### config.mk
export PLATFORM = asap7
export DESIGN_NAME = z80_bus_responder
export DESIGN_NICKNAME = d
export VERILOG_FILES = /design/src/rtl/z80_bus_pkg.sv /design/src/rtl/z80_cycle_decode.sv /design/src/rtl/z80_bus_responder.sv
export SDC_FILE = /design/constraint.sdc
export NUM_CORES = 1
export LEC_CHECK = 0
export BUFFER_PORTS_ARGS = -buffer_cell BUFx4_ASAP7_75t_R
export CAP_MARGIN = 20
export CORE_ASPECT_RATIO = 2
export CORE_MARGIN = 1.5
export CORE_UTILIZATION = 58
export CORNER = TC
export DETAILED_ROUTE_END_ITERATION = 7
export MAX_ROUTING_LAYER = M5
export PLACE_DENSITY = 0.87
export SYNTH_ARGS = -nofsm -noshare
export SYNTH_HDL_FRONTEND = slang
export SYNTH_SLANG_ARGS = --single-unit
### constraint.sdc
# times in ps, capacitances in fF
create_clock -name clk -period 508 [get_ports clk]
set_input_delay 25.4 -clock clk [delete_from_list [all_inputs] [get_ports clk]]
set_output_delay 25.4 -clock clk [all_outputs]
set_load 0.5 [all_outputs]
### src/rtl/z80_bus_pkg.sv
// rtl/z80_bus_pkg.sv - shared cycle/state types and constants for the z80 bus responder
package z80_bus_pkg;

   typedef enum logic [2:0] {
      CYC_NONE,
      CYC_MEM_RD,
      CYC_MEM_WR,
      CYC_IO_RD,
      CYC_IO_WR,
      CYC_INTACK
   } cyc_e;

   typedef enum logic [1:0] {
      IDLE,
      ISSUE,
      DONE
   } state_e;

   localparam logic [7:0] Z80_BUS_IDLE_DATA = 8'hFF;

endpackage

### src/rtl/z80_cycle_decode.sv
// rtl/z80_cycle_decode.sv - combinational Z80 strobe decode; INTACK decoded only with Z80_BUS_INTACK_EN
module z80_cycle_decode
   import z80_bus_pkg::*;
(
   input  logic m1_n_i,
   input  logic mreq_n_i,
   input  logic iorq_n_i,
   input  logic rd_n_i,
   input  logic wr_n_i,
   input  logic rfsh_n_i,
   output cyc_e cyc_o
);

   always_comb begin
      cyc_o = CYC_NONE;
      if (!mreq_n_i && rfsh_n_i) begin
         if (!rd_n_i) begin
            cyc_o = CYC_MEM_RD;
         end else if (!wr_n_i) begin
            cyc_o = CYC_MEM_WR;
         end
      end else if (!iorq_n_i && mreq_n_i) begin
         if (m1_n_i) begin
            if (!rd_n_i) begin
               cyc_o = CYC_IO_RD;
            end else if (!wr_n_i) begin
               cyc_o = CYC_IO_WR;
            end
         end
`ifdef Z80_BUS_INTACK_EN
         else begin
            cyc_o = CYC_INTACK;
         end
`endif
      end
   end

endmodule

### src/rtl/z80_bus_responder.sv
// rtl/z80_bus_responder.sv - Z80 bus slave to valid/ack backend bridge; Z80_BUS_INTACK_EN enables local INTACK response
module z80_bus_responder
   import z80_bus_pkg::*;
#(
   parameter int         TIMEOUT    = 64,
   parameter logic [7:0] INT_VECTOR = 8'hFF
) (
   input  logic        clk,
   input  logic        reset_n,
   input  logic [15:0] cpu_a,
   input  logic [7:0]  cpu_do,
   output logic [7:0]  cpu_di,
   input  logic        m1_n,
   input  logic        mreq_n,
   input  logic        iorq_n,
   input  logic        rd_n,
   input  logic        wr_n,
   input  logic        rfsh_n,
   output logic        wait_n,
   output logic        bk_req,
   output logic        bk_we,
   output logic        bk_io,
   output logic [15:0] bk_addr,
   output logic [7:0]  bk_wdata,
   input  logic [7:0]  bk_rdata,
   input  logic        bk_ack,
   output logic        timeout_err
);

`ifdef Z80_BUS_INTACK_EN
   localparam bit INTACK_EN = 1'b1;
`else
   localparam bit INTACK_EN = 1'b0;
`endif

   localparam logic [7:0] TIMEOUT_LAST = 8'(TIMEOUT - 1);

   cyc_e        cyc;
   state_e      state_q, state_d;
   logic [7:0]  cnt_q, cnt_d;
   logic        bk_req_q, bk_req_d;
   logic        wait_n_q, wait_n_d;
   logic [7:0]  cpu_di_q, cpu_di_d;
   logic        bk_we_q, bk_we_d;
   logic        bk_io_q, bk_io_d;
   logic [15:0] bk_addr_q, bk_addr_d;
   logic [7:0]  bk_wdata_q, bk_wdata_d;
   logic        terr_q, terr_d;
   logic        intack_q, intack_d;
   logic        strobes_idle;
   logic        finish;

   z80_cycle_decode u_decode (
      .m1_n_i   (m1_n),
      .mreq_n_i (mreq_n),
      .iorq_n_i (iorq_n),
      .rd_n_i   (rd_n),
      .wr_n_i   (wr_n),
      .rfsh_n_i (rfsh_n),
      .cyc_o    (cyc)
   );

   assign strobes_idle = mreq_n && iorq_n;

   always_ff @(posedge clk or negedge reset_n) begin
      if (!reset_n) begin
         state_q    <= IDLE;
         cnt_q      <= 8'd0;
         bk_req_q   <= 1'b0;
         wait_n_q   <= 1'b1;
         cpu_di_q   <= Z80_BUS_IDLE_DATA;
         bk_we_q    <= 1'b0;
         bk_io_q    <= 1'b0;
         bk_addr_q  <= 16'd0;
         bk_wdata_q <= 8'd0;
         terr_q     <= 1'b0;
         intack_q   <= 1'b0;
      end else begin
         state_q    <= state_d;
         cnt_q      <= cnt_d;
         bk_req_q   <= bk_req_d;
         wait_n_q   <= wait_n_d;
         cpu_di_q   <= cpu_di_d;
         bk_we_q    <= bk_we_d;
         bk_io_q    <= bk_io_d;
         bk_addr_q  <= bk_addr_d;
         bk_wdata_q <= bk_wdata_d;
         terr_q     <= terr_d;
         intack_q   <= intack_d;
      end
   end

   always_comb begin
      state_d    = state_q;
      cnt_d      = cnt_q;
      bk_req_d   = bk_req_q;
      wait_n_d   = wait_n_q;
      cpu_di_d   = cpu_di_q;
      bk_we_d    = bk_we_q;
      bk_io_d    = bk_io_q;
      bk_addr_d  = bk_addr_q;
      bk_wdata_d = bk_wdata_q;
      terr_d     = terr_q;
      intack_d   = intack_q;
      finish     = 1'b0;
      case (state_q)
         IDLE: begin
            if (cyc != CYC_NONE) begin
               state_d    = ISSUE;
               cnt_d      = 8'd0;
               wait_n_d   = 1'b0;
               bk_addr_d  = cpu_a;
               bk_wdata_d = cpu_do;
               bk_we_d    = (cyc == CYC_MEM_WR) || (cyc == CYC_IO_WR);
               bk_io_d    = (cyc == CYC_IO_RD) || (cyc == CYC_IO_WR);
               intack_d   = INTACK_EN && (cyc == CYC_INTACK);
               bk_req_d   = !(INTACK_EN && (cyc == CYC_INTACK));
            end
         end
         ISSUE: begin
            cnt_d = cnt_q + 8'd1;
            // ack beats a timeout landing on the same edge
            if (intack_q) begin
               cpu_di_d = INT_VECTOR;
               finish   = 1'b1;
            end else if (bk_ack) begin
               if (!bk_we_q) begin
                  cpu_di_d = bk_rdata;
               end
               finish = 1'b1;
            end else if (cnt_q == TIMEOUT_LAST) begin
               cpu_di_d = Z80_BUS_IDLE_DATA;
               terr_d   = 1'b1;
               finish   = 1'b1;
            end
            if (finish) begin
               bk_req_d = 1'b0;
               wait_n_d = 1'b1;
               intack_d = 1'b0;
               state_d  = strobes_idle ? IDLE : DONE;
            end
         end
         DONE: begin
            if (strobes_idle) begin
               state_d = IDLE;
            end
         end
         default: state_d = IDLE;
      endcase
   end

   assign cpu_di      = cpu_di_q;
   assign wait_n      = wait_n_q;
   assign bk_req      = bk_req_q;
   assign bk_we       = bk_we_q;
   assign bk_io       = bk_io_q;
   assign bk_addr     = bk_addr_q;
   assign bk_wdata    = bk_wdata_q;
   assign timeout_err = terr_q;

endmodule

After elaboration in Yosys (flattened, before gate mapping)
Index checks and enable logic that the tools add are counted.
{"block": "totals", "reg_bits": 48, "input_bits": 41, "output_inout_bits": 37}
{"block": "op_classes", "n_addsub": 1, "n_eq_ne": 10, "n_mux": 29, "bitwise": 2, "n_reduce_logical": 17}
{"operator": "8-bit 2-to-1 mux", "n": 5}
{"operator": "3-bit 2-to-1 mux", "n": 6}
{"operator": "8-bit one-hot mux with 2 select lines", "n": 1}
{"operator": "2-bit 2-to-1 mux", "n": 5}
{"operator": "3-bit AND reduction", "n": 3}
{"operator": "8-bit by 1-bit adder with 8-bit output (second input constant)", "n": 1}
{"operator": "8-bit by 6-bit equality test with 1-bit output (second input constant)", "n": 1}
{"operator": "1-bit 2-to-1 mux", "n": 8}
{"operator": "3-bit by 2-bit equality test with 1-bit output (second input constant)", "n": 2}
{"operator": "2-bit != test (second input constant)", "n": 3}
{"operator": "1-bit one-hot mux with 2 select lines", "n": 3}
{"operator": "2-bit one-hot mux with 3 select lines", "n": 1}
{"operator": "3-bit nonzero test", "n": 2}
{"operator": "2-bit AND reduction", "n": 2}
{"operator": "4-bit AND reduction", "n": 1}
{"operator": "3-bit equality test (second input constant)", "n": 1}
{"operator": "1-bit logical AND", "n": 3}
{"operator": "3-bit by 2-bit != test with 1-bit output (second input constant)", "n": 1}
{"operator": "2-bit by 1-bit equality test with 1-bit output (second input constant)", "n": 1}
{"operator": "2-bit equality test (second input constant)", "n": 1}
{"operator": "1-bit zero test", "n": 2}
{"operator": "2-bit zero test", "n": 1}
{"operator": "1-bit logical OR", "n": 2}
{"operator": "1-bit NOT", "n": 2}
{"operator": "2-bit nonzero test", "n": 1}

Longest topological paths before layout
Gate-level depths: netlist (run 1).
{"block": "logic_depth", "word_depth": 8, "ltp_mapped": 6, "depth_no_buf": 4}

Hierarchy
Synthesis (run 1) repeated with hierarchy kept, for this count alone.
{"block": "hier_totals", "hier_cells": 235, "hier_area_um2": 33.519}
{"mod": "z80_bus_responder", "n_inst": 1, "cells_each": 226, "area_per_inst_um2": 32.688, "seq_area_each_um2": 17.817}
{"mod": "z80_cycle_decode", "n_inst": 1, "cells_each": 9, "area_per_inst_um2": 0.831, "seq_area_each_um2": 0.000}

Worst setup path before layout (run 1)
Ideal clock, no wire load.
{"block": "synth_path", "path_kind": "flip-flop to flip-flop", "startpoint": "register cnt_q[0]", "endpoint": "register cpu_di_q[0], in the netlist cpu_di[0]", "t_arrival_ps": 232.7, "required_time_ps": 489.1, "path_slack_ps": 256.3, "stages_incl_launch_ff": 5, "n_path_buf": 0, "path_cell_list": "DFFASRHQNx1 > OR4x2 > OR5x1 > AOI21x1 > OA21x2"}
{"block": "synth_between", "elab_chain_cells": 3}
{"element": "start: declaration", "line": "z80_bus_responder.sv:40", "rtl": "logic [7:0] cnt_q, cnt_d;"}
{"element": "start signal: assignment", "line": "z80_bus_responder.sv:80", "rtl": "cnt_q <= cnt_d;"}
{"element": "8-bit by 6-bit equality test with 1-bit output", "line": "z80_bus_responder.sv:131", "rtl": "end else if (cnt_q == TIMEOUT_LAST) begin"}
{"element": "3-bit nonzero test (no source line)"}
{"element": "3-bit AND reduction (no source line)"}
{"element": "end signal: assignment", "line": "z80_bus_responder.sv:83", "rtl": "cpu_di_q <= cpu_di_d;"}
{"element": "end: declaration", "line": "z80_bus_responder.sv:43", "rtl": "logic [7:0] cpu_di_q, cpu_di_d;"}
No other way between the ends.
A chain may end at the register's enable or synchronous reset.

Worst setup path in the final report (run 1)
{"block": "layout_path", "startpoint": "register state_q[1]", "endpoint": "register bk_wdata_q[7], in the netlist bk_wdata[7]"}
{"block": "layout_between", "elab_chain_cells": 2}
{"element": "start: declaration", "line": "z80_bus_responder.sv:39", "rtl": "state_e state_q, state_d;"}
{"element": "start signal: assignment", "line": "z80_bus_responder.sv:79", "rtl": "state_q <= state_d;"}
{"element": "2-bit zero test", "line": "z80_bus_responder.sv:106", "rtl": "case (state_q)"}
{"element": "2-bit AND reduction (no source line)"}
{"element": "end signal: assignment", "line": "z80_bus_responder.sv:87", "rtl": "bk_wdata_q <= bk_wdata_d;"}
{"element": "end: declaration", "line": "z80_bus_responder.sv:47", "rtl": "logic [7:0] bk_wdata_q, bk_wdata_d;"}
No other way between the ends.

==> summary.md, run 1 <==
| Metric | Value |
|---|---|
| Pins Over Slew Limit | 0 |
| Slew margin rel. | between 50% and 60% |
| Hold Path Class | input port to register |
| Synth area leader | DFFASRHQNx1 |
| Clock sink count | 47 |
| Max VDD drop | 6.28 mV |
| Drt drc | 0 |
| Mean Syn Cell Area | 0.159 µm² |
| Max Fclk | roughly 3000 MHz |
| CTS tree | done |
| Crit start category | register |
| Top post-synthesis cells by area | DFFASRHQNx1, AO211x2, OA21x2 |
| Largest delay share family, worst path | simple AND/OR/NAND/NOR gates |
| Routed length per instance | 1.73 µm |
| CTS clk-pin slew, worst paths | 25 ps |
| CTS Buf Count | 5 |
| Router iterations before antenna repair | 2 |
| Placed cell count | 425 |
| Fraction of layout cells with a size suffix above 1 | between 40 and 50% |
| Area of the multi-input gates | 15.7 µm² |
| Sum Neg Setup Slack | 0 ps |
| Minimum clock period | 333 ps |
| Setup Buffers After CTS | 0 |
| Grt ovf | 0 |
| Worst-Margin Slew | between 100 and 150 ps |
| CTS Buffer Depth | 2 |
| Ys async rst share | 100% |
| Commonest cells post-synth | DFFASRHQNx1, INVx1, OA21x2 |
| Run status | completed |
| Post-route ant nets | 0 |
| Distinct cells, synth | 27 |
| RSZ-0062 raised after global routing | false |
| Most used DFF post-synth | DFFASRHQNx1 |
| Area Overhead vs Synth | 34.6% |
| Root Buffer Master | BUFx4 |
| Io pins | 78 |
| GRT Total Usage | 9.97% |
| Final wirelength | between 700 and 800 µm |
| Flops & latches, synth | 47 |
| Port Buffers | 77 |
| Via count | ~2600 |
| Tcrit/Tclk final | 65.5% |
| HPWL Detailed | 590 µm |
| Die area | about 120 µm² |
| Htree depth | 2 |
| Largest net degree at the start of global routing | 48 |
| WP data arrival | 373 ps |
| Setup CP Type | register to register |
| First-pass GRT wire length | roughly 1.2 mm |
| Ys Warns | 1 |
| Buf/Inv on CP | 1 |
| WP data required | 548 ps |
| Worst path slowest cell | DFFASRHQNx1 |
| Max-cap viol count | 0 |
| Vias per cell | 5.83 |
| Final Skew | 3.37 ps |
| Final setup viols | 0 |
| Starting DRT DRC Count | 37 |
| Slowest stage delay, CP | between 80 and 90 ps |
| Register Area | 17.8 µm² |
| # rows | 41 |
| Leak | around 35 nW |
| CP cell instances | NAND2x1, OR2x2, AOI21x1, BUFx6f, OA21x2 |
| Vias in the first global route | 2542 |
| Mapped Area | roughly 37 µm² |
| Final number of hold-violating endpoints | 0 |
| Fillers | 322 |
| Share of the synthesized area in the top cell type | 48.7% |
| Pwr per Cell Area | ~9600 nW/µm² |
| Post-Syn Instances | between 200 and 250 |
| Post-synthesis sequential area ratio | approximately 50% |
| Antenna cells | 0 |
| CORE AREA | around 62 µm² |
| Starting Density | 59.5% |
| Gp weighted congestion | 0.562 |
| Die Span Y | 14.2 µm |
| CP Max Fanout | 28 |
| Final nets | 398 |
| Clock latency on the worst-skew pair | 57 ps |
| Endpoint type of the worst setup path | register |
| Non-filler cells, final | 439 |
| Die W | 8.62 µm |
where the power goes:
part           switching, mW  total [mW]  internal (mW)
combinational         0.0918       0.226          0.134
clock                 0.0326      0.0533         0.0207
sequential            0.0216       0.195          0.173
placed cells by master, fill, tap and decap left out:
cell | netlist | final
OAI21x1 | 5 | 5
OR4x1 | 2 | 2
NOR2x1 | 3 | 3
BUFx2 | 4 | 7
OR3x1 | 12 | 12
AO211x2 | 24 | 24
INVx2 | 1 | 1
AND3x1 | 3 | 3
TIEHIx1 | 1 | 47
BUFx3 | 6 | 1
OR2x2 | 3 | 3
AO221x1 | 3 | 3
INVx1 | 47 | 47
BUFx6f | 0 | 1
AO21x1 | 9 | 9
AOI22x1 | 1 | 1
NAND2x2 | 2 | 2
OA21x2 | 37 | 37
NAND2x1 | 4 | 4
INVx3 | 0 | 1
OR5x1 | 1 | 1
AOI211x1 | 1 | 1
AOI21x1 | 3 | 3
AND2x2 | 6 | 6
OR4x2 | 1 | 1
DFFASRHQNx1 | 47 | 47
OA211x2 | 1 | 1
BUFx4 | 0 | 82
OA22x2 | 2 | 2
per-stage QoR:
| step | utilization, % | setup WS (ps) | instance area, µm² | total power [mW] | hold WS [ps] |
|---|---|---|---|---|---|
| 4_1_cts | 79.7 | 152 | 49.0 | 0.477 | 2.29 |
| 5_1_grt | 80.0 | 161 | 49.3 | 0.494 | 2.07 |
| 6_report | 80.0 | 175 | 49.3 | 0.474 | 4.55 |
| 3_3_place_gp | 78.0 | 160 | 48.0 | 0.420 | 51.8 |
| 3_5_place_dp | 78.0 | 154 | 48.0 | 0.425 | 52.5 |
| 2_1_floorplan | - | 256 | 38.6 | 0.328 | -1.27 |
cell type report:
type	count	area share, %
clock buffer	6	1.18
clock inverter	1	0.148
inverter	48	4.29
multi-input combinational	123	31.9
sequential	47	36.2
tap	82	4.85
tie	47	4.17
timing repair buffer	85	17.3
final timing paths:
path                       startpoint          end  slack [ps]  cells past startpoint
min reg2reg                    bk_req       bk_req          56                      1
max reg2reg                state_q[1]  bk_wdata[7]         175                      5
min in group asynchronous     reset_n  bk_addr[10]          12                      3
max                        state_q[1]  bk_wdata[7]         175                      5
min                            bk_ack  timeout_err           5                      3
max in group asynchronous     reset_n       wait_n         417                      3
layer usage:
metal | vias to the layer above | global-route usage [%] | share of wire [%] | routed length (µm)
M3 | 134 | 17.0 | 54 | 407
M6 | 0 | - | 0 | 0
M7 | - | - | 0 | 0
M4 | 58 | 2.40 | 7.8 | 59
M5 | 0 | 3.67 | 7.6 | 58
M1 | 980 | - | - | -
M2 | 1387 | 14.1 | 31 | 234
registers in the layout, indices dropped and copies added (netlist names):
name         flops
state_q          2
bk_wdata         8
wait_n           1
cnt_q            8
cpu_di           8
bk_req           1
timeout_err      1
bk_io            1
bk_addr         16
bk_we            1
cells by family after synthesis:
group,after synthesis,synth area share [%]
other,1,0.119
buffers and inverters,59,8.32
AND/OR/NAND/NOR,37,9.40
flip-flops,47,48.7
AO/OA/AOI/OAI,86,33.5
what timing repair did:
action	4_1_cts	5_1_grt
hold buffers	5	1
endpoints found under the hold margin	41	3
gates resized for setup	0	0
worst register-to-register path: cells and delay by family (launching register included):
kind,cells,stage delay [ps]
DFF,1,82
buffers and inverters,1,40
AOI/OAI and AO/OA,2,98
and+or+nand+nor,2,96
Power figures use the tool's default switching activity.
==> inputs of run 2 (changes only) <==
- ABC_AREA: not set -> 1
- CORE_UTILIZATION: 58 -> 54
- PLACE_DENSITY: 0.87 -> 0.82
- clock period: 508 -> 322 ps (I/O delays scaled with it)
==> run 2 against run 1 <==
  * Die area is 5.7% higher
  * Wire length is 4.3% higher
  * Via count is 13% higher
  * Synthesized cell count is 15% higher
  * Clock power is 100% higher
  * Utilization is 3.6 points higher
  * Global-route usage is 0.23 points higher
  * Hold slack worse by 1.1 ps
  * Clock skew is 0.29 ps higher
  * Critical path type unchanged
  * Critical endpoint is now bk_we
  * Highest routed layer unchanged
==> summary.md, run 2 <==
| Metric | Value |
|---|---|
| CORE AREA | 65.5 µm² (+6.4%) |
| Run status | completed |
| Worst path slowest cell | DFFASRHQNx1 |
| Most used DFF post-synth | DFFASRHQNx1 |
| Post-Syn Instances | 265 (+15%) |
| Final setup viols | 0 (unchanged) |
| Post-CTS Resized | 0 (unchanged) |
| Gp weighted congestion | 0.560 (-0.39%) |
| Vias in the first global route | 2890 (+14%) |
| Tcrit/Tclk final | 88.3% (+23 points) |
| Max-cap viol count | 0 (unchanged) |
| Adder-Cell Fraction of Synth Area | 0% (unchanged) |
| Hold Path Class | input port to register |
| Non-filler cells, final | 548 (+25%) |
| Router iterations before antenna repair | 4 (+2) |
| Fraction of layout cells with a size suffix above 1 | 37.5% (-9.8 points) |
| # rows | 42 (+2.4%) |
| Leak | 39.2 nW (+13%) |
| First-pass GRT wire length | 1.30 mm (+7.3%) |
| Crit start category | register |
| Worst-Margin Slew | 171 ps (+36.4 ps) |
| Largest family of logic cells by synthesized area | simple AND/OR/NAND/NOR gates |
| Final wirelength | 792 µm (+4.3%) |
| Crit path top cell by count | NAND2x1 |
| CP cell instances | NAND2x1, INVx1, NAND3x2, BUFx3, NAND2x1, OAI21x1, BUFx2 |
| Area Overhead vs Synth | 48.9% |
| Via count | 2885 (+13%) |
| Share of the synthesized area in the top cell type | 48.4% (-0.25 points) |
| Ys Warns | 1 (unchanged) |
| Fillers | 293 (-9.0%) |
| Starting Density | 56.2% (-3.3 points) |
| Pins Over Slew Limit | 0 (unchanged) |
| Post-synthesis compound-gate area fraction | 18.7% (-15 points) |
| CTS Buffer Depth | 2 (unchanged) |
| Distinct cells, synth | 25 (-7.4%) |
| Antenna cells | 0 (unchanged) |
| Drt drc | 0 (unchanged) |
| CTS Buf Count | 5 (unchanged) |
| Clock latency on the worst-skew pair | 58 ps (about the same) |
| Die Span Y | 14.7 µm (+3.1%) |
| Endpoint type of the worst setup path | register |
| Most common cell after layout, fill and taps aside | BUFx4 |
| Htree depth | 2 (unchanged) |
| RSZ-0062 raised after global routing | false |
| Setup CP Type | register to register |
| Final Skew | 3.66 ps (+0.288 ps) |
| Max reg flops | 16 (unchanged) |
| Slowest stage delay, CP | 85 ps (+4 ps) |
| Routed length per instance | 1.45 µm (-16%) |
| Max Fclk | 3520 MHz (+17%) |
| Dpl cell area | 48.7 µm² (+1.3%) |
| GRT Total Usage | 10.2% (+0.23 points) |
| Grt ovf | 0 (unchanged) |
| Die W | 8.84 µm (+2.6%) |
| Top post-synthesis cells by area | DFFASRHQNx1, AOI21x1, NAND2x1 |
| Post-route cell area | 54.8 µm² (+11%) |
| Commonest non-fill, non-tap cells in the layout | BUFx4, BUFx2, INVx1 |
| Max VDD drop | 11.4 mV (+81%) |
| Mapped Area | 36.8 µm² (+0.52%) |
| Die area | 130 µm² (+5.7%) |
| Largest net degree at the start of global routing | 39 (-19%) |
| Synth area leader | DFFASRHQNx1 |
| Pwr per Cell Area | 14300 nW/µm² (+48%) |
| Most frequent cell after synthesis | INVx1 |
| Port Buffers | 77 (unchanged) |
| Starting DRT DRC Count | 30 (-19%) |
| WP data required | 364 ps (-185 ps) |
| Io pins | 78 (unchanged) |
| Hold_ws | 3.47 ps (-1.08 ps) |
| CTS tree | done |
| Post-route ant nets | 0 (unchanged) |
| Root Buffer Master | BUFx4 |
| Slew margin rel. | 46.5% (-11 points) |
| Placed cell count | 469 (+10%) |
| Buf/Inv on CP | 3 (+2) |
| Mean Syn Cell Area | 0.139 µm² (-13%) |
| Clock sink count | 47 (unchanged) |
| Post-synthesis sequential area ratio | 48.4% (-0.25 points) |
| Xor/xnor share of the synthesized area | 0% (unchanged) |
| Simple-Gate Fraction of Synth Area | 23.1% (+14 points) |
| Ys async rst share | 100% (unchanged) |
| Flops & latches, synth | 47 (unchanged) |
| Largest delay share family, worst path | buffers and inverters |
| CP Max Fanout | 13 (-54%) |
| WP data arrival | 326 ps (-47 ps) |
| CTS clk-pin slew, worst paths | 25 ps (about the same) |
| Final number of hold-violating endpoints | 0 (unchanged) |
| Vias per cell | 5.26 (-9.7%) |
| Final nets | 504 (+27%) |
| Core Util, Final | 83.6% (+3.6 points) |
| Sum Neg Setup Slack | 0 ps (unchanged) |
| Minimum clock period | 284 ps (-48.1 ps) |
| HPWL Detailed | 565 µm (-4.2%) |
| Worst reg2reg setup slack | 38 ps (-138 ps) |
| Commonest cells post-synth | INVx1, DFFASRHQNx1, NAND2x1 |
-- run 2: what timing repair did --
item	CTS	global route
hold buffers	70	1
setup buffers	0	0
hold endpoints to repair	80	1
endpoints found under the setup margin	0	0
-- run 2: through the flow --
stage / power (mW) / worst slack, ps
4_1_cts: 0.786 / 39.5
2_1_floorplan: 0.513 / 61.4
6_report: 0.783 / 37.6
3_5_place_dp: 0.665 / 39.9
5_1_grt: 0.815 / 27.3
3_3_place_gp: 0.660 / 44.6
-- run 2: cell families (layout without fill, tap and decap cells) --
kind of cell	Yosys count	after routing
buf+inv	67	220
flops	47	47
compound gates	59	59
simple gates	91	91
other cells	1	47
-- run 2: worst register-to-register path: stages, from the launching register on --
cell and delay (ps):
DFFASRHQNx1 85, NAND2x1 34, INVx1 31, NAND3x2 28, BUFx3 40, NAND2x1 19, OAI21x1 11, BUFx2 20
-- run 2: worst paths after layout --
path | start | to | cells after the start
min in group asynchronous | reset_n | cpu_di[1] | 4
worst max register to register | state_q[1] | bk_we | 7
max in group asynchronous | reset_n | bk_wdata[5] | 5
worst max-delay path | state_q[1] | bk_we | 7
worst min-delay path | cpu_do[5] | bk_wdata[5] | 4
worst min register to register | bk_addr[13] | bk_addr[13] | 1
-- run 2: cell type report --
cell class                 count  area, µm²  share of cell area [%]
multi-input combinational    150       15.4                    28.1
tap                           84       2.45                    4.47
tie                           47       2.06                    3.75
timing repair buffer         152       13.4                    24.5
inverter                      60       2.67                    4.87
clock buffer                   7      0.889                    1.62
clock inverter                 1     0.0729                   0.133
sequential                    47       17.8                    32.5
-- run 2: per-layer routing --
| metal | GRT usage, % | routed length (µm) | share of wire, % | up-vias |
|---|---|---|---|---|
| M4 | 2.99 | 73 | 9.2 | 46 |
| M3 | 17.5 | 433 | 55 | 154 |
| M7 | - | 0 | 0 | - |
| M6 | - | 0 | 0 | 0 |
| M1 | - | - | - | 1147 |
| M2 | 14.1 | 236 | 30 | 1538 |
| M5 | 3.31 | 49 | 6.2 | 0 |
-- run 2: power breakdown --
group	internal [mW]	switching (mW)
Clock	0.0528	0.0552
Sequential	0.266	0.0532
Combinational	0.192	0.164
